$ cat src/rtl/pll_reset_sequencer_pkg.sv
// Shared definitions for the PLL reset sequencer: state encoding, widths
// and the saturating lock-loss counter helper.
package pll_seq_pkg;

  localparam int STATE_W = 3;

  typedef enum logic [STATE_W-1:0] {
    RST_ASSERT = 3'd0,
    WAIT_LOCK  = 3'd1,
    STABILIZE  = 3'd2,
    READY      = 3'd3,
    FAIL       = 3'd4
  } pll_state_e;

  localparam logic [7:0] LOSS_CNT_MAX = 8'd255;

  // Increment the lock-loss counter, holding at its ceiling.
  function automatic logic [7:0] loss_sat_inc(input logic [7:0] cnt);
    logic [7:0] result;
    if (cnt == LOSS_CNT_MAX) begin
      result = cnt;
    end else begin
      result = cnt + 8'd1;
    end
    return result;
  endfunction

endpackage

$ cat src/rtl/pll_reset_sequencer_if.sv
// Signal bundle between the PLL reset sequencer and its surroundings
// (PLL pins, software request, downstream reset and status).
interface pll_reset_sequencer_if;
  import pll_seq_pkg::*;

  logic               pll_locked_in;
  logic               sw_reset_req;
  logic               pll_reset;
  logic               logic_reset;
  logic               sys_ready;
  logic               lock_fail;
  logic [3:0]         retry_count;
  logic [7:0]         lock_loss_count;
  logic [STATE_W-1:0] state_out;

  // The sequencer itself.
  modport master (
    input  pll_locked_in,
    input  sw_reset_req,
    output pll_reset,
    output logic_reset,
    output sys_ready,
    output lock_fail,
    output retry_count,
    output lock_loss_count,
    output state_out
  );

  // The PLL and the software/downstream side.
  modport slave (
    output pll_locked_in,
    output sw_reset_req,
    input  pll_reset,
    input  logic_reset,
    input  sys_ready,
    input  lock_fail,
    input  retry_count,
    input  lock_loss_count,
    input  state_out
  );

endinterface

$ cat src/rtl/pll_reset_sequencer_syn.sv
// Two-flop synchronizer for a single asynchronous level signal.
module syn_block (
  input  logic clk,
  input  logic rst,
  input  logic en,
  input  logic d,
  output logic q
);

  logic meta_r;
  logic sync_r;

  // Shift the asynchronous input through two flops to settle metastability.
  always_ff @(posedge clk or posedge rst) begin
    if (rst) begin
      meta_r <= 1'b0;
      sync_r <= 1'b0;
    end else if (en) begin
      meta_r <= d;
      sync_r <= meta_r;
    end else begin
      meta_r <= meta_r;
      sync_r <= sync_r;
    end
  end

  assign q = sync_r;

endmodule

$ cat src/rtl/pll_reset_sequencer.sv
// PLL reset sequencer: pulses the PLL reset, waits for lock with timeout
// and bounded retries, qualifies lock stability, then releases the
// downstream logic reset. Re-sequences on lock loss or software request.
module pll_reset_sequencer
  import pll_seq_pkg::*;
#(
  parameter int RST_PULSE_CYCLES    = 16,
  parameter int LOCK_TIMEOUT_CYCLES = 200000,
  parameter int STABLE_CYCLES       = 1024,
  parameter int MAX_RETRIES         = 7,
  parameter int CNT_W               = 18
) (
  input  logic                  clk,
  input  logic                  g_reset,
  pll_reset_sequencer_if.master bus
);

  // Terminal timer values: each timed state leaves on the cycle its timer
  // reaches these, so the shared timer never wraps.
  localparam logic [CNT_W-1:0] PULSE_LAST   = CNT_W'(RST_PULSE_CYCLES - 1);
  localparam logic [CNT_W-1:0] TIMEOUT_LAST = CNT_W'(LOCK_TIMEOUT_CYCLES - 1);
  localparam logic [CNT_W-1:0] STABLE_LAST  = CNT_W'(STABLE_CYCLES - 1);
  localparam logic [CNT_W-1:0] TIMER_ZERO   = {CNT_W{1'b0}};
  localparam logic [CNT_W-1:0] TIMER_ONE    = {{(CNT_W-1){1'b0}}, 1'b1};
  localparam logic [3:0]       RETRY_LIMIT  = 4'(MAX_RETRIES);

  pll_state_e       state_r;
  pll_state_e       state_nxt_s;
  logic [CNT_W-1:0] timer_r;
  logic [CNT_W-1:0] timer_nxt_s;
  logic [3:0]       retry_r;
  logic [3:0]       retry_nxt_s;
  logic [7:0]       loss_r;
  logic [7:0]       loss_nxt_s;

  logic             pll_reset_r;
  logic             logic_reset_r;
  logic             sys_ready_r;
  logic             lock_fail_r;
  logic             pll_reset_nxt_s;
  logic             logic_reset_nxt_s;
  logic             sys_ready_nxt_s;
  logic             lock_fail_nxt_s;

  logic             locked_s;

  syn_block u_lock_sync (
    .clk (clk),
    .rst (g_reset),
    .en  (1'b1),
    .d   (bus.pll_locked_in),
    .q   (locked_s)
  );

  // Next-state, timer and counter logic; a software request overrides
  // every other event in the same cycle.
  always_comb begin
    state_nxt_s = state_r;
    timer_nxt_s = timer_r;
    retry_nxt_s = retry_r;
    loss_nxt_s  = loss_r;
    if (bus.sw_reset_req) begin
      state_nxt_s = RST_ASSERT;
      timer_nxt_s = TIMER_ZERO;
      retry_nxt_s = 4'd0;
    end else begin
      case (state_r)
        RST_ASSERT: begin
          if (timer_r == PULSE_LAST) begin
            state_nxt_s = WAIT_LOCK;
            timer_nxt_s = TIMER_ZERO;
          end else begin
            timer_nxt_s = timer_r + TIMER_ONE;
          end
        end
        WAIT_LOCK: begin
          // Lock takes priority over a timeout landing in the same cycle.
          if (locked_s) begin
            state_nxt_s = STABILIZE;
            timer_nxt_s = TIMER_ZERO;
          end else if (timer_r == TIMEOUT_LAST) begin
            timer_nxt_s = TIMER_ZERO;
            if (retry_r < RETRY_LIMIT) begin
              retry_nxt_s = retry_r + 4'd1;
              state_nxt_s = RST_ASSERT;
            end else begin
              state_nxt_s = FAIL;
            end
          end else begin
            timer_nxt_s = timer_r + TIMER_ONE;
          end
        end
        STABILIZE: begin
          // A lock glitch here restarts the lock wait without a retry.
          if (!locked_s) begin
            state_nxt_s = WAIT_LOCK;
            timer_nxt_s = TIMER_ZERO;
          end else if (timer_r == STABLE_LAST) begin
            state_nxt_s = READY;
            timer_nxt_s = TIMER_ZERO;
          end else begin
            timer_nxt_s = timer_r + TIMER_ONE;
          end
        end
        READY: begin
          if (!locked_s) begin
            loss_nxt_s  = loss_sat_inc(loss_r);
            retry_nxt_s = 4'd0;
            state_nxt_s = RST_ASSERT;
            timer_nxt_s = TIMER_ZERO;
          end else begin
            timer_nxt_s = TIMER_ZERO;
          end
        end
        FAIL: begin
          timer_nxt_s = TIMER_ZERO;
        end
        default: begin
          state_nxt_s = RST_ASSERT;
          timer_nxt_s = TIMER_ZERO;
          retry_nxt_s = 4'd0;
        end
      endcase
    end
  end

  // Output values decoded from the next state so they register together
  // with the state itself.
  always_comb begin
    pll_reset_nxt_s   = 1'b1;
    logic_reset_nxt_s = 1'b1;
    sys_ready_nxt_s   = 1'b0;
    lock_fail_nxt_s   = 1'b0;
    case (state_nxt_s)
      RST_ASSERT: begin
        pll_reset_nxt_s = 1'b1;
      end
      WAIT_LOCK, STABILIZE: begin
        pll_reset_nxt_s = 1'b0;
      end
      READY: begin
        pll_reset_nxt_s   = 1'b0;
        logic_reset_nxt_s = 1'b0;
        sys_ready_nxt_s   = 1'b1;
      end
      FAIL: begin
        pll_reset_nxt_s = 1'b0;
        lock_fail_nxt_s = 1'b1;
      end
      default: begin
        pll_reset_nxt_s = 1'b1;
      end
    endcase
  end

  // State, timer and counter registers.
  always_ff @(posedge clk or posedge g_reset) begin
    if (g_reset) begin
      state_r <= RST_ASSERT;
      timer_r <= TIMER_ZERO;
      retry_r <= 4'd0;
      loss_r  <= 8'd0;
    end else begin
      state_r <= state_nxt_s;
      timer_r <= timer_nxt_s;
      retry_r <= retry_nxt_s;
      loss_r  <= loss_nxt_s;
    end
  end

  // Registered control and status outputs.
  always_ff @(posedge clk or posedge g_reset) begin
    if (g_reset) begin
      pll_reset_r   <= 1'b1;
      logic_reset_r <= 1'b1;
      sys_ready_r   <= 1'b0;
      lock_fail_r   <= 1'b0;
    end else begin
      pll_reset_r   <= pll_reset_nxt_s;
      logic_reset_r <= logic_reset_nxt_s;
      sys_ready_r   <= sys_ready_nxt_s;
      lock_fail_r   <= lock_fail_nxt_s;
    end
  end

  assign bus.pll_reset       = pll_reset_r;
  assign bus.logic_reset     = logic_reset_r;
  assign bus.sys_ready       = sys_ready_r;
  assign bus.lock_fail       = lock_fail_r;
  assign bus.retry_count     = retry_r;
  assign bus.lock_loss_count = loss_r;
  assign bus.state_out       = state_r;

endmodule
$ cat src/flat_wrapper.sv
// flat-port wrapper written by rule: the top's interface ports become plain ports
module pll_reset_sequencer_flat import pll_seq_pkg::*;
#(
  parameter int RST_PULSE_CYCLES    = 16,
  parameter int LOCK_TIMEOUT_CYCLES = 200000,
  parameter int STABLE_CYCLES       = 1024,
  parameter int MAX_RETRIES         = 7,
  parameter int CNT_W               = 18
)
  (clk, g_reset, bus_pll_locked_in, bus_sw_reset_req, bus_pll_reset, bus_logic_reset, bus_sys_ready, bus_lock_fail, bus_retry_count, bus_lock_loss_count, bus_state_out);
  pll_reset_sequencer_if bus_i ();
  input  logic clk;
  input  logic g_reset;
  input wire logic [$bits(bus_i.pll_locked_in)-1:0] bus_pll_locked_in;
  input wire logic [$bits(bus_i.sw_reset_req)-1:0] bus_sw_reset_req;
  output wire logic [$bits(bus_i.pll_reset)-1:0] bus_pll_reset;
  output wire logic [$bits(bus_i.logic_reset)-1:0] bus_logic_reset;
  output wire logic [$bits(bus_i.sys_ready)-1:0] bus_sys_ready;
  output wire logic [$bits(bus_i.lock_fail)-1:0] bus_lock_fail;
  output wire logic [$bits(bus_i.retry_count)-1:0] bus_retry_count;
  output wire logic [$bits(bus_i.lock_loss_count)-1:0] bus_lock_loss_count;
  output wire logic [$bits(bus_i.state_out)-1:0] bus_state_out;
  assign bus_i.pll_locked_in = bus_pll_locked_in;
  assign bus_i.sw_reset_req = bus_sw_reset_req;
  assign bus_pll_reset = bus_i.pll_reset;
  assign bus_logic_reset = bus_i.logic_reset;
  assign bus_sys_ready = bus_i.sys_ready;
  assign bus_lock_fail = bus_i.lock_fail;
  assign bus_retry_count = bus_i.retry_count;
  assign bus_lock_loss_count = bus_i.lock_loss_count;
  assign bus_state_out = bus_i.state_out;
  pll_reset_sequencer #(.RST_PULSE_CYCLES(RST_PULSE_CYCLES), .LOCK_TIMEOUT_CYCLES(LOCK_TIMEOUT_CYCLES), .STABLE_CYCLES(STABLE_CYCLES), .MAX_RETRIES(MAX_RETRIES), .CNT_W(CNT_W)) u_core (.clk(clk), .g_reset(g_reset), .bus(bus_i));
endmodule
$ cat config.mk
export PLATFORM = ihp-sg13g2
export DESIGN_NAME = pll_reset_sequencer_flat
export DESIGN_NICKNAME = d
export VERILOG_FILES = /design/src/rtl/pll_reset_sequencer_pkg.sv /design/src/rtl/pll_reset_sequencer_if.sv /design/src/rtl/pll_reset_sequencer_syn.sv /design/src/rtl/pll_reset_sequencer.sv /design/src/flat_wrapper.sv
export SDC_FILE = /design/constraint.sdc
export NUM_CORES = 1
export LEC_CHECK = 0
export BUFFER_PORTS_ARGS = -buffer_cell sg13g2_buf_2
export CAP_MARGIN = 20
export CORE_ASPECT_RATIO = 1.4
export CORE_MARGIN = 24
export CORE_UTILIZATION = 50
export CTS_BUF_LIST = sg13g2_buf_4
export DETAILED_ROUTE_END_ITERATION = 8
export GPL_TIMING_DRIVEN = 0
export HOLD_SLACK_MARGIN = 0.05
export PLACE_DENSITY = 0.72
export SLEW_MARGIN = 15
export SYNTH_ARGS = -nofsm -noshare
export SYNTH_HDL_FRONTEND = slang
export SYNTH_HIERARCHICAL = 1
export SYNTH_SLANG_ARGS = --single-unit
$ cat constraint.sdc
create_clock -name clk -period 1.3 [get_ports clk]
set_input_delay 0.195 -clock clk [delete_from_list [all_inputs] [get_ports clk]]
set_output_delay 0.195 -clock clk [all_outputs]
set_load 0.005 [all_outputs]
### After elaboration in Yosys (flattened, before gate mapping)

Cells that the tools add are included.

| word-level totals | value |
|---|---|
| flip-flop bits (word level) | 39 |
| output and inout bits | 19 |
| logic and storage cells | 65 |

| operators by class | value |
|---|---|
| $add $sub $neg | 3 |
| order comparisons | 1 |
| equality and inequality tests | 17 |
| mux-type cells | 26 |
| bitwise gates (word level) | 3 |
| reduce and logical (&&, ||, !) cells | 5 |

Operators by type and width:

| cell | count |
|---|---|
| two-way mux 18 bit | 6 |
| case mux 18 bit (3 select lines) | 1 |
| two-way mux 3 bit | 8 |
| two-way mux 4 bit | 5 |
| adder 18 x 1 -> 18 bit, second input constant | 1 |
| equality test 18 x 10 -> 1 bit, second input constant | 1 |
| equality test 18 bit, second input constant | 1 |
| equality test 18 x 4 -> 1 bit, second input constant | 1 |
| case mux 3 bit (5 select lines) | 1 |
| equality test 3 x 2 -> 1 bit, second input constant | 4 |
| case mux 4 bit (3 select lines) | 1 |
| adder 8 x 1 -> 8 bit, second input constant | 1 |
| equality test 8 bit, second input constant | 1 |
| equality test 3 x 1 -> 1 bit, second input constant | 2 |
| equality test 3 bit, second input constant | 2 |
| != test 3 x 2 -> 1 bit, second input constant | 2 |
| != test 3 bit, second input constant | 2 |
| AND reduction 5 bit | 1 |
| adder 4 x 1 -> 4 bit, second input constant | 1 |
| less-than comparator 4 x 3 -> 1 bit, second input constant | 1 |
| two-way mux 1 bit | 4 |
| AND reduction 4 bit | 1 |
| OR reduction 4 bit | 1 |
| zero test 3 bit | 1 |
| other kinds (3) | 5 |

### Logic depth before layout (Yosys ltp)

Gate-level depths: netlist of run 1.

| logic depth | value |
|---|---|
| word-level depth | 9 |
| gate-level depth with buffers | 6 |
| gate-level depth less buffers | 5 |

### Cells and area by module

The synthesis of run 1 kept the hierarchy.

Modules (own cells, without submodules):

| module | instances | cells an instance | area each (µm²) | sequential area each (µm²) |
|---|---|---|---|---|
| pll_reset_sequencer | 1 | 193 | 3345.7 | 1763.6 |
| syn_block | 1 | 5 | 139.7 | 98.0 |

### Worst setup path after synthesis of run 1

No wires, ideal clock.

| timing path | value |
|---|---|
| path kind | flip-flop to flip-flop |
| start point | reg u_core.timer_r[0] |
| end point | reg u_core.timer_r[17] |
| library setup time | 0.120 ns |
| arrival time | 1.044 ns |
| data required time | 1.180 ns |
| setup slack | 0.136 ns |
| cell stages (with the launch flop) | 6 |
| buffers on the path | 0 |
| clock period less this slack | 1.164 ns |
| cell sequence | dfrbpq_1 -> nand4_1 -> nor4_2 -> nand4_1 -> xor2_1 -> nor2_2 |

| between the ends | value |
|---|---|
| word-level cells in the longest chain between the ends | 5 |
| elaborated cells between the ends (all ways) | 11 |
| those cells by class | add/sub (1); eq/ne (3); mux (7) |

Ends and longest elaborated chain:

| element | RTL line | text |
|---|---|---|
| start, declared | pll_reset_sequencer.sv:29 | `logic [CNT_W-1:0] timer_r;` |
| start signal, assigned | pll_reset_sequencer.sv:165 | `timer_r <= timer_nxt_s;` |
| adder 18 x 1 -> 18 bit (tied with other cells) | pll_reset_sequencer.sv:73, pll_reset_sequencer.sv:90, pll_reset_sequencer.sv:102 |  |
| two-way mux 18 bit (on tied branches) | pll_reset_sequencer.sv:81, pll_reset_sequencer.sv:98 |  |
| two-way mux 18 bit (on tied branches) | pll_reset_sequencer.sv:78, pll_reset_sequencer.sv:95 |  |
| case mux 18 bit (3 select lines) * | pll_reset_sequencer.sv:67 | `case (state_r)` |
| two-way mux 18 bit * | pll_reset_sequencer.sv:62 | `if (bus.sw_reset_req) begin` |
| via u_core.timer_nxt_s[17] | pll_reset_sequencer.sv:30 | `logic [CNT_W-1:0] timer_nxt_s;` |

Mark *: on every way through the listed nets, which the timed path passes. The rest lies on a longest branch.
A chain may end at the register's enable or synchronous reset.

### Final worst setup path of run 1

| timing path | value |
|---|---|
| start point | reg u_core.state_r[0], in the netlist u_core/bus.state_out[0] |
| end point | reg u_core.loss_r[6], in the netlist u_core/bus.lock_loss_count[6] |

| between the ends | value |
|---|---|
| word-level cells in the longest chain between the ends | 2 |

Ends and longest elaborated chain:

| element | RTL line | text |
|---|---|---|
| start, declared | pll_reset_sequencer.sv:27 | `pll_state_e state_r;` |
| start signal, assigned | pll_reset_sequencer.sv:164 | `state_r <= state_nxt_s;` |
| equality test 3 x 2 -> 1 bit | pll_reset_sequencer.sv:67 |  |
| AND reduction 4 bit (no source line) | -- |  |
| end signal, assigned | pll_reset_sequencer.sv:167 | `loss_r <= loss_nxt_s;` |
| end, declared | pll_reset_sequencer.sv:33 | `logic [7:0] loss_r;` |

No other way between the ends.

==> results of run 1 <==
==> where the power goes <==
group          internal, W  switching, W   total, W
clock             0.000258      0.000251   0.000508
sequential         0.00160     0.0000130    0.00161
combinational    0.0000208     0.0000354  0.0000562
==> per-stage QoR <==
stage | hold slack, ns | std cells | total power, W
after CTS | 0.144 | 245 | 0.00219
after detailed placement | 0.284 | 230 | 0.00168
after global placement | 0.279 | 221 | 0.00168
after global routing | 0.146 | 250 | 0.00225
after floorplan | 0.248 | 199 | 0.00166
final | 0.157 | 250 | 0.00218
==> worst register-to-register path, stage delays in order (launching register included) <==
cell and delay [ns]:
dfrbpq_1 0.20, buf_1 0.16, nor2b_1 0.17, nand4_1 0.11
buf_2 0.11, nor2b_1 0.08, and2_1 0.13, mux2_1 0.16
==> kinds of logic (layout without fill, tap and decap cells) <==
logic type	count (synthesis)	in the layout	share of synthesized area, %
buffers and inverters	12	63	2.03
xor gates and xnor gates	20	20	8.33
muxes	5	5	2.60
AOI/OAI and AO/OA	21	21	6.35
and+or+nand+nor	101	101	27.1
DFF	38	38	53.4
other	1	2	0.208
==> sequential cells by signal, indices dropped and copies added (netlist names) <==
| signal | count |
|---|---|
| u_core/bus.lock_fail | 1 |
| u_core/bus.lock_loss_count | 8 |
| u_core/bus.logic_reset | 1 |
| u_core/bus.pll_reset | 1 |
| u_core/bus.retry_count | 4 |
| u_core/bus.state_out | 2 |
| u_core/bus.sys_ready | 1 |
| u_core/timer_r | 18 |
| u_core/u_lock_sync/meta_r | 1 |
| u_core/u_lock_sync/q | 1 |
==> cell type report <==
| type | instances | area [um^2] | share of cell area, % |
|---|---|---|---|
| clock inverter | 2 | 10.9 | 0.270 |
| tie | 2 | 14.5 | 0.360 |
| sequential | 38 | 1870 | 46.3 |
| buffer | 2 | 14.5 | 0.360 |
| multi-input combinational | 147 | 1580 | 39.1 |
| timing repair buffer | 41 | 370 | 9.17 |
| inverter | 9 | 49.0 | 1.21 |
| clock buffer | 9 | 131 | 3.24 |
==> routing by layer <==
layer / global-route usage, % / up-vias / wire length (um)
Metal1: - / 823 / -
Metal2: 12.6 / 676 / 3290
Metal3: 6.98 / 23 / 2330
Metal4: 0 / 0 / 70
Metal5: 0 / - / 0
==> worst min-delay path by stage <==
stage	depth (start not counted)	end	slack [ns]	startpoint
floorplan	1	u_core/bus.pll_reset$_DFF_PP1_	0.25	bus_sw_reset_req
global placement	1	u_core/bus.lock_loss_count[4]$_DFFE_PP0P_	0.28	u_core/bus.lock_loss_count[4]$_DFFE_PP0P_
detailed placement	1	u_core/bus.lock_loss_count[4]$_DFFE_PP0P_	0.28	u_core/bus.lock_loss_count[4]$_DFFE_PP0P_
CTS	2	u_core/bus.pll_reset$_DFF_PP1_	0.14	bus_sw_reset_req
global route	2	u_core/u_lock_sync/meta_r$_DFFE_PP0P_	0.15	bus_pll_locked_in
finish	2	u_core/bus.state_out[0]$_DFF_PP0_	0.16	bus_sw_reset_req
==> what timing repair did <==
| item | CTS | global route |
|---|---|---|
| setup buffers | 4 | 6 |
| pin swaps | 2 | 9 |
| endpoints found under the setup margin | 16 | 20 |
| resized for setup | 2 | 8 |
| cloned | 0 | 0 |
==> layout by cell type, fill, tap and decap left out, types with 2 or more instances in the layout <==
cell type | netlist | final
a21o_1 | 5 | 5
a21oi_1 | 7 | 6
a221oi_1 | 2 | 2
and2_1 | 5 | 5
and3_1 | 4 | 4
and4_1 | 3 | 2
buf_1 | 3 | 15
buf_2 | 0 | 24
buf_4 | 0 | 13
dfrbpq_1 | 38 | 35
dfrbpq_2 | 0 | 3
inv_1 | 9 | 11
mux2_1 | 5 | 5
nand2_1 | 18 | 18
nand2b_1 | 4 | 4
nand3_1 | 5 | 5
nand4_1 | 10 | 10
nor2_1 | 25 | 25
nor2b_1 | 3 | 3
nor3_1 | 9 | 7
nor3_2 | 0 | 2
nor4_1 | 6 | 5
nor4_2 | 2 | 3
o21ai_1 | 6 | 6
or2_1 | 2 | 2
or3_1 | 2 | 2
or3_2 | 2 | 2
tiehi | 1 | 2
xnor2_1 | 9 | 9
xor2_1 | 11 | 11
==> impl_metrics.ini, run 1 <==
[floorplan]
taps = 0
die_x_um = 119
die_h_um = 147
core_area_um2 = 6670
rows = 25
io_pins = 23
initial_core_util_pct = 52.3
die_area_um2 = 17400

[placed_design]
hpwlAfterDp_um = 4240
dpl-instance-area_um2 = 3760
gp_congestion = 0.512
port_buffers = 22
dp_slack_ns = -0.0571

[flow_run]
drv_cap = 0

[detailed_routing]
drcViolationCount = 0
wire_per_inst_um = 22.7
ant_nets = 0
drt_wl_total_um = 5690
num_vias = 1522
via_per_inst = 6.09
drt-initial-drc-count = 98
dr.pass1.iters = 4

[sta]
finalSetupViolations = 0
fmax_mhz = 809
rsz0062_at_grt = yes
setup_ws_ns = 0.0644
setup_tns_ns = 0
drv_fanout = 0
finalCritPeriodShare_pct = 95.0
drv_slew = 0
fin_worst_skew_ns = 0.00399
worst_slew_pin_slew_ns = 0.235
maxSlewHeadroom_pct = 90.6
hold_viol_final = 0
layout_min_cycle_time_ns = 1.24

[grt]
antenna_found_initial = 0
grt_pass1_wl_um = 8940
grt_max_degree = 9
grt_overflow = 0
grt_pass1_vias = 1500
grtUsageTotal_pct = 4.73

[critical_path]
cp-endpoint = u_core/bus.lock_loss_count[6]$_DFFE_PP0P_
startpoint = u_core/bus.state_out[0]$_DFF_PP0_
r2r-end = u_core/bus.lock_loss_count[6]$_DFFE_PP0P_
path_buf_inv = 2
worstPathMaxFanout = 8
cp_data_arrival_time_ns = 1.35
crit_family = simple AND/OR/NAND/NOR gates
r2r_slack_ns = 0.06
critPathMaxStageDelay_ns = 0.20
worst-setup-path-type = reg2reg
crit_path_end_kind = flop
slowest_stage = dfrbpq_1
cp-start-kind = flop
crit_chain = buf_1 -> nor2b_1 -> nand4_1 -> buf_2 -> nor2b_1 -> and2_1 -> mux2_1
rr_worst_depth = 7
r2r-start = u_core/bus.state_out[0]$_DFF_PP0_
crit_top_cell = nor2b_1
worstPathRequired_ns = 1.41
crit_cells = 7

[status]
outcome = finished clean

[clocking]
cts_max_level = 3
cts_tree = built
cts_buffers = 9
cts-root-buf = buf_4
cts_buffer_depth = 2
cts.clk_slew.worst_paths_ns = 0.04
clock_sinks = 38
insertion_delay_ns = 0.23
cts_hold_buffers = 0

[yosys]
yosysUniqueCellTypes = 28
synth-seq-cells = 38
synth_warnings = 5
yosysMostFrequentCell = dfrbpq_1
synth.avg_cell_area_um2 = 17.6
yosys.area.top_type_share_pct = 53.4
synth_area_leaders = dfrbpq_1 (53%), nor2_1 (5.2%), xor2_1 (4.6%)
yosys_most_used_dff = dfrbpq_1
synth_common_cells = dfrbpq_1 (38), nor2_1 (25), nand2_1 (18)
synth_area_um2 = 3490
synth_seq_area_share_pct = 53.4
synthCells = 198
yosysTopAreaCell = dfrbpq_1

[cells_and_area]
fillers = 362
stdcell_area_um2 = 4040
syn_to_final_growth_pct = 15.8
finalCoreUtilization_pct = 60.5
drive_gt1_share_pct = 20.0
diodes = 0
finalNetCount = 254

[power]
power_density_nw_per_um2 = 539
power_leakage_nw = 182
max-vdd-ir-drop_uv = 3090

[min_path]
hp-class = in2reg
(Power assumes the default switching activity.)
==> inputs of run 2 (changes only) <==
--- a/config.mk
+++ b/config.mk
@@ -15,6 +15,8 @@
 export GPL_TIMING_DRIVEN = 0
 export HOLD_SLACK_MARGIN = 0.05
 export PLACE_DENSITY = 0.72
+export REMOVE_ABC_BUFFERS = 1
+export SETUP_SLACK_MARGIN = 0.15
 export SLEW_MARGIN = 15
 export SYNTH_ARGS = -nofsm -noshare
 export SYNTH_HDL_FRONTEND = slang
==> impl_metrics.ini, run 2 (synthesized netlist as in run 1, its figures left out) <==
[status]
outcome = finished clean

[floorplan]
rows = 25
die_h_um = 147
taps = 0
io_pins = 23
initial_core_util_pct = 52.3
die_area_um2 = 17400
core_area_um2 = 6670
die_x_um = 119

[cells_and_area]
largest_register_ffs = 18
finalCoreUtilization_pct = 65.2
stdcell_area_um2 = 4350
seqCellArea_um2 = 1890
drive_gt1_share_pct = 28.1
layoutNonFillerInstCount = 278
finalNetCount = 282
fillers = 314
final_common_cell = buf_1
diodes = 0
syn_to_final_growth_pct = 24.8
max_flop_register = u_core/timer_r
mostFrequentLayoutCells = buf_1 (41), buf_2 (25), nor2_1 (22), dfrbpq_1 (21), nand2_1 (18)
multi_input_area_um2 = 1650

[sta]
layout_min_cycle_time_ns = 1.20
finalCritPeriodShare_pct = 92.3
hold_viol_final = 0
rsz0062_at_grt = yes
fmax_mhz = 834
worst_slew_pin_slew_ns = 0.233
maxSlewHeadroom_pct = 90.7
drv_fanout = 0
finalSetupViolations = 0
drv_slew = 0
fin_worst_skew_ns = 0.00342
timing.hold.ws_ns = 0.155

[clocking]
cts_tree = built
cts.clk_slew.worst_paths_ns = 0.04
cts_buffers = 9
clock_sinks = 38
cts_max_level = 3
insertion_delay_ns = 0.23
cts_buffer_depth = 2
cts-root-buf = buf_4

[detailed_routing]
drt-initial-drc-count = 162
ant_nets = 0
dr.pass1.iters = 4
drt_wl_total_um = 6360
via_per_inst = 6.11
wire_per_inst_um = 22.9
drcViolationCount = 0
num_vias = 1699

[grt]
grt_use_metal2_pct = 13.5
grt_max_degree = 9
grt_util_metal4_pct = 0
grt_pass1_vias = 1569
grtUsageTotal_pct = 4.89
grt_overflow = 0
use_metal3_pct = 6.84
antenna_found_initial = 0
grt_pass1_wl_um = 9480
top_usage_layer = Metal2

[placed_design]
port_buffers = 22
gp_congestion = 0.499
dpl-instance-area_um2 = 3740
hpwlAfterDp_um = 4190
dpl.cell_count = 228

[power]
power_leakage_nw = 172
power_density_nw_per_um2 = 504
max-vdd-ir-drop_uv = 3050

[critical_path]
worstPathRequired_ns = 1.40
cp-start-kind = flop
worst-setup-path-type = reg2reg
worstPathMaxFanout = 3
cp_data_arrival_time_ns = 1.30
crit_path_end_kind = flop

[min_path]
hp-class = in2reg

[flow_run]
drv_cap = 0
## run 2: cell types whose count changed in the layout (fill, tap and decap cells not counted), sizes merged
| cell | delta |
|---|---|
| buf | +28 |
## run 2: worst paths after layout
| kind | start | endpoint | slack [ns] | cells past startpoint |
|---|---|---|---|---|
| max | u_core/timer_r[12]$_DFF_PP0_ | u_core/bus.pll_reset$_DFF_PP1_ | 0.10 | 7 |
| min | bus_sw_reset_req | u_core/bus.pll_reset$_DFF_PP1_ | 0.15 | 2 |
| max reg2reg | u_core/timer_r[12]$_DFF_PP0_ | u_core/bus.pll_reset$_DFF_PP1_ | 0.10 | 7 |
| min reg2reg | u_core/timer_r[0]$_DFF_PP0_ | u_core/timer_r[0]$_DFF_PP0_ | 0.29 | 1 |
| max in group asynchronous | g_reset | u_core/timer_r[15]$_DFF_PP0_ | 0.42 | 5 |
| min in group asynchronous | g_reset | u_core/u_lock_sync/q$_DFFE_PP0P_ | 0.19 | 2 |
## run 2: area by class of cell
type | count | share of cell area, %
Multi-Input combinational cell | 147 | 37.8
Timing Repair Buffer | 71 | 13.9
Clock inverter | 2 | 0.250
Tie cell | 2 | 0.334
Sequential cell | 38 | 43.5
Inverter | 9 | 1.13
Clock buffer | 9 | 3.00
## run 2: per-layer routing
metal / wire, um / vias to the layer above
Metal1: - / 881
Metal2: 3640 / 756
Metal3: 2390 / 62
Metal4: 336 / 0
Metal5: 0 / -
## run 2: where the power goes
| part | internal, W | switching, W | total [W] |
|---|---|---|---|
| sequential | 0.00160 | 0.0000117 | 0.00161 |
| clock | 0.000258 | 0.000259 | 0.000517 |
| combinational | 0.0000234 | 0.0000394 | 0.0000627 |
| total | 0.00188 | 0.000310 | 0.00219 |
## run 2: metrics by stage
stage	setup TNS (ns)	setup WS [ns]	power [W]
2_1_floorplan	0	0.136	0.00166
3_3_place_gp	-0.831	-0.0388	0.00168
3_5_place_dp	-0.273	-0.0546	0.00168
4_1_cts	0	0.128	0.00220
5_1_grt	0	0.0409	0.00226
6_report	0	0.101	0.00219
## run 2: critical path: stages, from the launching register on
cell and delay [ns]:
dfrbpq_2 0.19, nor4_2 0.18, buf_1 0.11, nand4_1 0.10, or2_1 0.14, a221oi_1 0.16
buf_2 0.14, a21oi_2 0.06
## run 2: what timing repair did
action | 4_1_cts | 5_1_grt
pin swaps | 12 | 15
resized for setup | 15 | 24
hold endpoints to repair | 0 | 0
setup endpoints to repair | 28 | 23
cloned | 0 | 0
setup buffers | 12 | 27
hold buffers | 0 | 0
==> inputs of run 3 (changes only) <==
--- a/config.mk
+++ b/config.mk
@@ -5,9 +5,10 @@
 export SDC_FILE = /design/constraint.sdc
 export NUM_CORES = 1
 export LEC_CHECK = 0
+export ABC_AREA = 1
 export BUFFER_PORTS_ARGS = -buffer_cell sg13g2_buf_2
 export CAP_MARGIN = 20
-export CORE_ASPECT_RATIO = 1.4
+export CORE_ASPECT_RATIO = 0.75
 export CORE_MARGIN = 24
 export CORE_UTILIZATION = 50
 export CTS_BUF_LIST = sg13g2_buf_4
==> impl_metrics.ini, run 3 <==
[clocking]
cts-root-buf = buf_4
cts.clk_slew.worst_paths_ns = 0.04
cts_buffer_depth = 2
cts_buffers = 9
clock_sinks = 38
cts_tree = built
insertion_delay_ns = 0.23
cts_max_level = 3
cts_hold_buffers = 0

[floorplan]
die_h_um = 120
taps = 0
core_area_um2 = 6500
io_pins = 23
die_area_um2 = 17200
initial_core_util_pct = 52.7
rows = 18
die_x_um = 144

[critical_path]
startpoint = u_core/timer_r[0]$_DFF_PP0_
worstPathMaxFanout = 6
cp-start-kind = flop
worstPathRequired_ns = 1.40
cp_data_arrival_time_ns = 1.68
worst-setup-path-type = reg2reg
rr_worst_depth = 14
crit_path_end_kind = flop
r2r-start = u_core/timer_r[0]$_DFF_PP0_

[sta]
layout_min_cycle_time_ns = 1.58
rsz0062_at_grt = yes
worst_slew_pin_slew_ns = 0.231
drv_fanout = 0
finalSetupViolations = 23
fin_worst_skew_ns = 0.00601
fmax_mhz = 635
maxSlewHeadroom_pct = 90.8
drv_slew = 0
finalCritPeriodShare_pct = 121
hold_viol_final = 0
setup_ws_ns = -0.276

[detailed_routing]
drcViolationCount = 0
dr.pass1.iters = 4
drt-metal2-wl_um = 3740
wl_metal3_um = 2990
wire_per_inst_um = 21.0
wl_metal4_um = 375
drt-initial-drc-count = 156
drt_wl_total_um = 7100
via_per_inst = 5.45
num_vias = 1842
ant_nets = 0

[placed_design]
hpwlAfterDp_um = 4500
port_buffers = 22
gp_congestion = 0.452

[yosys]
synth_area_leaders = dfrbpq_1 (54%), nor2_1 (8.7%), inv_1 (7.0%)
yosysMostFrequentCell = inv_1
synth-seq-cells = 38
synthCells = 230
yosysUniqueCellTypes = 25
synth_area_um2 = 3420
synth_common_cells = inv_1 (44), nor2_1 (41), dfrbpq_1 (38)
synth_seq_area_share_pct = 54.4
yosysTopAreaCell = dfrbpq_1
yosys.area.top_type_share_pct = 54.4
yosys_most_used_dff = dfrbpq_1
synth.avg_cell_area_um2 = 14.9
synth_warnings = 5

[power]
max-vdd-ir-drop_uv = 3970
power_density_nw_per_um2 = 470
comb_power_share_pct = 3.1
p_int_w = 0.00187
power.switching_w = 0.000307
p_seq_share_pct = 73.5
totalPowerFinal_w = 0.00218
swShare_pct = 14.1
p_clk_share_pct = 23.4
power_leakage_nw = 144

[status]
violations = setup timing
outcome = complete, but fails checks

[grt]
grt_max_degree = 9
grt_pass1_wl_um = 10400
grtUsageTotal_pct = 5.44
antenna_found_initial = 0
grt_pass1_vias = 1799
grt_overflow = 0

[cells_and_area]
multi_input_area_um2 = 1530
diodes = 0
finalCoreUtilization_pct = 71.3
finalNetCount = 342
seqCellArea_um2 = 1880
drive_gt1_share_pct = 37.0
final_common_cell = buf_1
largest_register_ffs = 18
mostFrequentLayoutCells = buf_1 (59), buf_2 (37), inv_1 (35), dfrbpq_1 (29), nor2_1 (26)
max_flop_register = u_core/timer_r
fillers = 296
syn_to_final_growth_pct = 35.3

[min_path]
min_path_cells = 3
hp-start = bus_pll_locked_in
hp-class = in2reg

[flow_run]
drv_cap = 0
-- run 3: path summary, 6_finish.rpt --
kind / end / slack (ns)
max in group asynchronous: u_core/timer_r[2]$_DFF_PP0_ / 0.64
worst min register to register: u_core/bus.lock_loss_count[3]$_DFFE_PP0P_ / 0.27
worst min-delay path: u_core/u_lock_sync/meta_r$_DFFE_PP0P_ / 0.15
worst max-delay path: u_core/bus.retry_count[2]$_DFFE_PP0P_ / -0.28
min in group asynchronous: u_core/u_lock_sync/q$_DFFE_PP0P_ / 0.21
worst max register to register: u_core/bus.retry_count[2]$_DFFE_PP0P_ / -0.28
-- run 3: logic make-up after synthesis --
group / share of synthesized area [%]
other: 0.212
buffers and inverters: 7.74
flip-flops: 54.4
AO/OA/AOI/OAI: 4.34
XOR/XNOR: 2.12
AND/OR/NAND/NOR: 31.2
-- run 3: cell type report --
class | count | area share, %
Inverter | 45 | 6.07
Clock buffer | 9 | 2.82
Timing Repair Buffer | 97 | 16.8
Multi-Input combinational cell | 144 | 33.1
Clock inverter | 2 | 0.235
Sequential cell | 38 | 40.5
Tie cell | 3 | 0.470
-- run 3: stage by stage --
stage | hold WS [ns] | setup TNS [ns] | worst slack [ns] | area, um^2 | instances
final | 0.150 | -4.23 | -0.276 | 4630 | 338
after detailed placement | 0.274 | -3.77 | -0.345 | 3670 | 259
after floorplan | 0.257 | -0.0736 | -0.0603 | 3420 | 230
after global placement | 0.271 | -4.47 | -0.287 | 3620 | 252
after global routing | 0.140 | -7.32 | -0.420 | 4630 | 338
after CTS | 0.143 | -1.95 | -0.180 | 4250 | 312
-- run 3: power groups by stage --
stage	Clock (W)	Combinational [W]	Sequential, W
2_1_floorplan	0	0.0000347	0.00161
3_3_place_gp	0	0.0000492	0.00162
3_5_place_dp	0	0.0000559	0.00162
4_1_cts	0.000523	0.0000623	0.00160
5_1_grt	0.000569	0.0000753	0.00160
6_report	0.000510	0.0000671	0.00160
-- run 3: critical path: stages, from the launching register on --
cell and delay, ns:
dfrbpq_2 0.19, nand2_2 0.06, nor3_2 0.16, buf_2 0.12, inv_2 0.03, nor2_2 0.08, inv_2 0.05, nor2_2 0.08
buf_2 0.10, nand2_2 0.07, o21ai_1 0.11, nand4_1 0.16, nand2_2 0.13, nand2_2 0.06, a22oi_1 0.07
-- run 3: repair_timing --
| action | CTS | global route |
|---|---|---|
| pin swaps | 15 | 27 |
| setup buffers | 42 | 26 |
| gates resized for setup | 33 | 51 |
| setup endpoints to repair | 30 | 32 |
-- run 3: per-layer routing --
layer   GRT usage [%]  share of wire (%)  vias up
Metal1              -                  -      969
Metal2           13.0                 53      810
Metal3           8.89                 42       63
Metal4          0.326                5.3        0
Metal5              0                  0        -
